File: src/rtl/riscv_pert_cfg_master.sv
// riscv_pert_cfg_master
// Debug-bus initiator for the perturbation register file. Commands are
// queued in a small FIFO and issued one at a time as req/gnt/rvalid debug
// transactions. Every command gets exactly one registered response pulse.
//
// Ports:
//   clk_i, rst_ni         clock (rising edge), async active-low reset
//   cmd_valid_i/ready_o   command push handshake (ready = FIFO not full)
//   cmd_we_i/idx_i/wdata_i  command fields
//   rsp_valid_o           one-cycle response pulse
//   rsp_we_o/idx_o/rdata_o/err_o  response fields, held until next response
//   busy_o                FIFO non-empty or transaction in flight
//   dbg_req_o/we_o/addr_o/wdata_o  debug bus request side
//   dbg_gnt_i/rvalid_i/rdata_i     debug bus grant and response side
module riscv_pert_cfg_master #(
  parameter int FIFO_DEPTH = 4,
  parameter int PERT_REGS  = 15,
  parameter int TIMEOUT    = 64
) (
  input  logic        clk_i,
  input  logic        rst_ni,
  input  logic        cmd_valid_i,
  output logic        cmd_ready_o,
  input  logic        cmd_we_i,
  input  logic [3:0]  cmd_idx_i,
  input  logic [31:0] cmd_wdata_i,
  output logic        rsp_valid_o,
  output logic        rsp_we_o,
  output logic [3:0]  rsp_idx_o,
  output logic [31:0] rsp_rdata_o,
  output logic        rsp_err_o,
  output logic        busy_o,
  output logic        dbg_req_o,
  output logic        dbg_we_o,
  output logic [14:0] dbg_addr_o,
  output logic [31:0] dbg_wdata_o,
  input  logic        dbg_gnt_i,
  input  logic        dbg_rvalid_i,
  input  logic [31:0] dbg_rdata_i
);

  localparam int PW = $clog2(FIFO_DEPTH);
  localparam int TW = $clog2(TIMEOUT + 1);
  localparam logic [PW:0]   DEPTH_C = (PW+1)'(FIFO_DEPTH);
  localparam logic [TW-1:0] TLAST   = TW'(TIMEOUT - 1);
  localparam logic [4:0]    IDX_LIM = 5'(PERT_REGS);

  typedef enum logic [1:0] {IDLE, REQ, WAIT} state_e;

  logic          fifoWe_q   [FIFO_DEPTH];
  logic [3:0]    fifoIdx_q  [FIFO_DEPTH];
  logic [31:0]   fifoData_q [FIFO_DEPTH];
  logic [PW-1:0] wrPtr_q, rdPtr_q;
  logic [PW:0]   count_q;

  state_e        state_q, state_d;
  logic [TW-1:0] timer_q, timer_d;
  logic          dbgReq_q, dbgReq_d;
  logic          dbgWe_q, dbgWe_d;
  logic [14:0]   dbgAddr_q, dbgAddr_d;
  logic [31:0]   dbgWdata_q, dbgWdata_d;
  logic          rspValid_q, rspValid_d;
  logic          rspWe_q, rspWe_d;
  logic [3:0]    rspIdx_q, rspIdx_d;
  logic [31:0]   rspRdata_q, rspRdata_d;
  logic          rspErr_q, rspErr_d;

  logic        push, popEn, doAbort;
  logic        headWe;
  logic [3:0]  headIdx;
  logic [31:0] headData;

  assign cmd_ready_o = (count_q != DEPTH_C);
  assign push        = cmd_valid_i & cmd_ready_o;
  assign headWe      = fifoWe_q[rdPtr_q];
  assign headIdx     = fifoIdx_q[rdPtr_q];
  assign headData    = fifoData_q[rdPtr_q];
  assign busy_o      = (count_q != '0) || (state_q != IDLE);

  // FIFO storage needs no reset; only the pointers and count define content.
  always_ff @(posedge clk_i) begin
    if (push) begin
      fifoWe_q[wrPtr_q]   <= cmd_we_i;
      fifoIdx_q[wrPtr_q]  <= cmd_idx_i;
      fifoData_q[wrPtr_q] <= cmd_wdata_i;
    end
  end

  // Pointers wrap naturally because the depth is a power of two.
  always_ff @(posedge clk_i or negedge rst_ni) begin
    if (!rst_ni) begin
      wrPtr_q <= '0;
      rdPtr_q <= '0;
      count_q <= '0;
    end else begin
      if (push)  wrPtr_q <= wrPtr_q + PW'(1);
      if (popEn) rdPtr_q <= rdPtr_q + PW'(1);
      case ({push, popEn})
        2'b10:   count_q <= count_q + (PW+1)'(1);
        2'b01:   count_q <= count_q - (PW+1)'(1);
        default: count_q <= count_q;
      endcase
    end
  end

  // Transaction sequencing. The response index comes from the held address
  // bits, so no separate copy of the in-flight index is kept.
  always_comb begin
    state_d    = state_q;
    timer_d    = timer_q;
    dbgReq_d   = dbgReq_q;
    dbgWe_d    = dbgWe_q;
    dbgAddr_d  = dbgAddr_q;
    dbgWdata_d = dbgWdata_q;
    rspValid_d = 1'b0;
    rspWe_d    = rspWe_q;
    rspIdx_d   = rspIdx_q;
    rspRdata_d = rspRdata_q;
    rspErr_d   = rspErr_q;
    popEn      = 1'b0;
    doAbort    = 1'b0;

    case (state_q)
      IDLE: begin
        if (count_q != '0) begin
          popEn = 1'b1;
          if ({1'b0, headIdx} >= IDX_LIM) begin
            rspValid_d = 1'b1;
            rspErr_d   = 1'b1;
            rspRdata_d = '0;
            rspWe_d    = headWe;
            rspIdx_d   = headIdx;
          end else begin
            dbgReq_d   = 1'b1;
            dbgWe_d    = headWe;
            dbgAddr_d  = {1'b0, 6'b000110, 2'b00, headIdx, 2'b00};
            dbgWdata_d = headWe ? headData : 32'h0;
            timer_d    = '0;
            state_d    = REQ;
          end
        end
      end
      REQ: begin
        if (dbg_gnt_i) begin
          dbgReq_d   = 1'b0;
          dbgWdata_d = '0;
          timer_d    = timer_q + TW'(1);
          state_d    = WAIT;
        end else if (timer_q == TLAST) begin
          doAbort = 1'b1;
        end else begin
          timer_d = timer_q + TW'(1);
        end
      end
      WAIT: begin
        if (dbg_rvalid_i) begin
          rspValid_d = 1'b1;
          rspErr_d   = 1'b0;
          rspWe_d    = dbgWe_q;
          rspIdx_d   = dbgAddr_q[5:2];
          rspRdata_d = dbgWe_q ? 32'h0 : dbg_rdata_i;
          dbgAddr_d  = '0;
          dbgWe_d    = 1'b0;
          state_d    = IDLE;
        end else if (timer_q == TLAST) begin
          doAbort = 1'b1;
        end else begin
          timer_d = timer_q + TW'(1);
        end
      end
      default: state_d = IDLE;
    endcase

    // Completion is checked first above, so an abort only happens when
    // neither grant nor rvalid arrived on the final allowed edge.
    if (doAbort) begin
      rspValid_d = 1'b1;
      rspErr_d   = 1'b1;
      rspRdata_d = '0;
      rspWe_d    = dbgWe_q;
      rspIdx_d   = dbgAddr_q[5:2];
      dbgReq_d   = 1'b0;
      dbgWe_d    = 1'b0;
      dbgAddr_d  = '0;
      dbgWdata_d = '0;
      state_d    = IDLE;
    end
  end

  // State, bus and response registers.
  always_ff @(posedge clk_i or negedge rst_ni) begin
    if (!rst_ni) begin
      state_q    <= IDLE;
      timer_q    <= '0;
      dbgReq_q   <= 1'b0;
      dbgWe_q    <= 1'b0;
      dbgAddr_q  <= '0;
      dbgWdata_q <= '0;
      rspValid_q <= 1'b0;
      rspWe_q    <= 1'b0;
      rspIdx_q   <= '0;
      rspRdata_q <= '0;
      rspErr_q   <= 1'b0;
    end else begin
      state_q    <= state_d;
      timer_q    <= timer_d;
      dbgReq_q   <= dbgReq_d;
      dbgWe_q    <= dbgWe_d;
      dbgAddr_q  <= dbgAddr_d;
      dbgWdata_q <= dbgWdata_d;
      rspValid_q <= rspValid_d;
      rspWe_q    <= rspWe_d;
      rspIdx_q   <= rspIdx_d;
      rspRdata_q <= rspRdata_d;
      rspErr_q   <= rspErr_d;
    end
  end

  assign dbg_req_o   = dbgReq_q;
  assign dbg_we_o    = dbgWe_q;
  assign dbg_addr_o  = dbgAddr_q;
  assign dbg_wdata_o = dbgWdata_q;
  assign rsp_valid_o = rspValid_q;
  assign rsp_we_o    = rspWe_q;
  assign rsp_idx_o   = rspIdx_q;
  assign rsp_rdata_o = rspRdata_q;
  assign rsp_err_o   = rspErr_q;

endmodule

File: config.mk
export PLATFORM = ihp-sg13g2
export DESIGN_NAME = riscv_pert_cfg_master
export DESIGN_NICKNAME = d
export VERILOG_FILES = /design/src/rtl/riscv_pert_cfg_master.sv
export SDC_FILE = /design/constraint.sdc
export NUM_CORES = 1
export LEC_CHECK = 0
export ABC_AREA = 1
export BUFFER_PORTS_ARGS = -buffer_cell sg13g2_buf_2
export CAP_MARGIN = 20
export CORE_MARGIN = 24
export CORE_UTILIZATION = 30
export DETAILED_ROUTE_END_ITERATION = 12
export SETUP_SLACK_MARGIN = 0.1
export SYNTH_ARGS = -nofsm -noshare
export SYNTH_HDL_FRONTEND = slang
export SYNTH_SLANG_ARGS = --single-unit
File: constraint.sdc
create_clock -name clk_i -period 2.4 [get_ports clk_i]
set_clock_uncertainty 0.15 [all_clocks]
set_input_delay 0 -clock clk_i [delete_from_list [all_inputs] [get_ports clk_i]]
set_output_delay 0 -clock clk_i [all_outputs]
set_load 0.01 [all_outputs]
==> key figures <==
Status
  – Status: finished, final reports clean

Global route
  – Number of global-route vias before repair: 10300
  – Gr ovfl total: 0
  – Largest net degree at the start of global routing: 9
  – First-pass GRT wire length: 68600 um
  – Initial antenna violation count: 0
  – GRT Total Usage: 0.0586

Detailed routing
  – DR iter-0 viols: 383
  – Via count: 9983
  – Via density: 5.39
  – WL Metal2: 23100 um
  – WL Metal3: 21000 um
  – WL final: 44800 um
  – DR pass1 iterations: 4
  – Routed WL per cell: 24.2 um
  – Drt drc: 0
  – Antenna viol nets, final: 0
  – Routed length on Metal4: 709 um
  – Top Metal Used: Metal4

Critical path
  – Crit-path slowest cell: nand3_1
  – Max incr delay on CP: 330 ps
  – Required time of the critical path: 2420 ps
  – CP Launch Type: register
  – Top cell by count, worst path: nand2_1
  – Critical path type: register to register
  – CP endpoint kind: register
  – WP data arrival: 1960 ps
  – Worst path buffer plus inverter count: 2
  – Cell depth of the worst setup path: 11
  – Worst r2r path cells: 11
  – Max Fanout on Critical Path: 8
  – CP Cell Sequence: buf_1 > nand2_1 > nand3_1 > nand2_1 > nor2_1 > nand2_1 > nand2_1 > nand3_1 > buf_1 > nand2_1 > nand2_1
  – Top delay family on crit path: simple AND/OR/NAND/NOR gates

Timing
  – Fmax: 0.514 GHz
  – Worst-Margin Slew: 425 ps
  – Pins Over Slew Limit: 0
  – Final Hold Viols: 0
  – Pins over their fanout limit: 0
  – RSZ-0062 raised after global routing: no
  – Final Cycle Share: 0.810
  – Setup TNS: 0 ps
  – Worst Slack Setup Final: 456 ps
  – Worst slew margin: 0.830
  – Fin crit period: 1940 ps
  – Endpoints failing setup: 0

Job
  – Max Cap Violations: 0

CTS
  – Root Driver: buf_8
  – CTS clk-pin slew, worst paths: 20 ps
  – TritonCTS clock tree: done
  – Worst-case clock buffer depth: 3
  – Post-cts sizing count: 0
  – Hold_buf cts: 73
  – Sink Count: 242
  – Num CTS Buffers: 40
  – H-tree lvl count: 3
  – Clk Latency, worst-skew pair: 290 ps
  – Post-CTS Setup Inserts: 0

Pwr
  – Comb power frac: 0.282
  – Power Dens Cells: 620 nW/um2
  – Worst VDD drop: 8.68 mV
  – Clock power frac: 0.210
  – Int Pwr: 11800 uW
  – Sequential power share: 0.508
  – Switching Share: 0.281
  – Sw Pwr: 4630 uW
  – Leakage: 2.82 uW

Min path
  – Min-Delay Path Class: register to register
  – Worst hold path depth: 2

Synthesis
  – YS warnings: 1
  – Commonest register cell after synthesis: dfrbpq_1
  – Synth unique cells: 26
  – Synthesized area per cell: 15.2 um2
  – Synthesized area: 21200 um2
  – Post-synth top area share: 0.560
  – Sequential element share of the synthesized area: 0.560
  – Main area contributors after synthesis: dfrbpq_1 56%, nand2_1 15%, o21ai_1 11%
  – Yosys reg bits: 242
  – Yosys top cell by area: dfrbpq_1
  – Cell count after synthesis: 1390

Floorplan
  – Tap Count: 0
  – Die ar.: 98300 um2
  – Core footprint: 69200 um2
  – Starting Density: 0.306
  – Die Y: 314 um
  – FP Rows: 69
  – I/O pin count: 164
  – Die X: 314 um

Cells and area
  – Share of layout cells above drive strength 1: 0.122
  – Antenna Cells: 0
  – Area growth from synthesis to layout: 25.5%
  – Fin nets: 1924
  – FILL cells: 4356

Placed design
  – Hpwl dp: 35300 um
  – Pre-CTS setup slack: 439 ps
  – # port buffers: 154
  – Routability cong.: 0.552
[sequential cells by signal, summed over array words and instances (netlist names), 3 cells and up]
name         count
fifoData_q     128
timer_q          7
dbg_addr_o       5
rsp_idx_o        4
count_q          3
fifoIdx_q       16
fifoWe_q         4
rsp_rdata_o     32
dbg_wdata_o     32
[through the flow]
| step | hold WS, ps | cell area [um2] | power, uW | util | instances |
|---|---|---|---|---|---|
| global route | 140 | 26600 | 17400 | 0.384 | 1851 |
| CTS | 129 | 26600 | 16600 | 0.384 | 1851 |
| global placement | 39.5 | 23700 | 12900 | 0.342 | 1735 |
| floorplan | -53.0 | 22300 | 11700 | - | 1545 |
| detailed placement | 56.7 | 23700 | 13000 | 0.342 | 1735 |
| finish | 138 | 26600 | 16500 | 0.384 | 1851 |
[power groups by stage]
stage / Combinational, uW / Sequential (uW) / Clock (uW)
after floorplan: 3390 / 8280 / 0
after global placement: 4510 / 8380 / 0
after detailed placement: 4590 / 8410 / 0
after CTS: 4690 / 8380 / 3510
after global routing: 5270 / 8500 / 3640
final: 4650 / 8370 / 3460
[worst min-delay path: cells and delay by family (launching register included)]
family	cells	cell delay, ps
flip-flops	1	170
AND/OR/NAND/NOR	1	40
AO/OA/AOI/OAI	1	40
[routing by layer]
layer | track usage | vias to the layer above
Metal1 | - | 5366
Metal2 | 0.138 | 4494
Metal3 | 0.0994 | 123
Metal4 | 0.000216 | 0
Metal5 | 0 | -
[worst paths after layout]
| path | slack [ps] | endpoint | startpoint |
|---|---|---|---|
| setup reg to reg | 460 | rsp_rdata_o[2]$_DFFE_PN0P_ | rdPtr_q[0]$_DFFE_PN0P_ |
| min in group asynchronous | 190 | dbg_wdata_o[29]$_DFFE_PN0P_ | rst_ni |
| setup / recovery | 460 | rsp_rdata_o[2]$_DFFE_PN0P_ | rdPtr_q[0]$_DFFE_PN0P_ |
| max in group asynchronous | 1220 | rsp_rdata_o[15]$_DFFE_PN0P_ | rst_ni |
| hold reg to reg | 140 | fifoData_q[1][1]$_DFFE_PP_ | fifoData_q[1][1]$_DFFE_PP_ |
| hold / removal | 140 | fifoData_q[1][1]$_DFFE_PP_ | fifoData_q[1][1]$_DFFE_PP_ |
[layout make-up]
cell class	instances	area [um2]	share of cell area
Timing Repair Buffer	368	3650	0.137
Clock buffer	42	1710	0.0644
Tie cell	157	1140	0.0429
Sequential cell	242	11900	0.446
Multi-Input combinational cell	910	7470	0.281
Inverter	131	729	0.0275
Clock inverter	1	5.44	0.000205
[synth_stat cells (all sizes together), types with 2 or more instances]
master,n
o21ai,256
dfrbpq,242
nor2,53
nand3,33
nor3,36
inv,131
nor2b,35
a22oi,2
nand2,442
xnor2,5
buf,105
nand4,4
and2,2
a21oi,41
[cell usage in the layout, fill, tap and decap left out, types with 33 or more instances in the layout]
cell and instances:
buf_2 161, a21oi_1 41, nand3_1 33, nor2_1 52, nor3_1 34, inv_1 129, nand2_1 429, dlygate4sd3_1 73
dfrbpq_1 242, o21ai_1 256, tiehi 148, nor2b_1 34, buf_1 132, buf_16 33
[cells by family (layout without fill, tap and decap cells)]
family	count (synthesis)	in the layout	synth area share
and+or+nand+nor	605	605	0.221
AOI/OAI and AO/OA	299	299	0.128
DFF	242	242	0.560
buffers and inverters	236	542	0.0858
xor gates and xnor gates	6	6	0.00412
other	2	157	0.000686
Power figures use the tool's default switching activity.
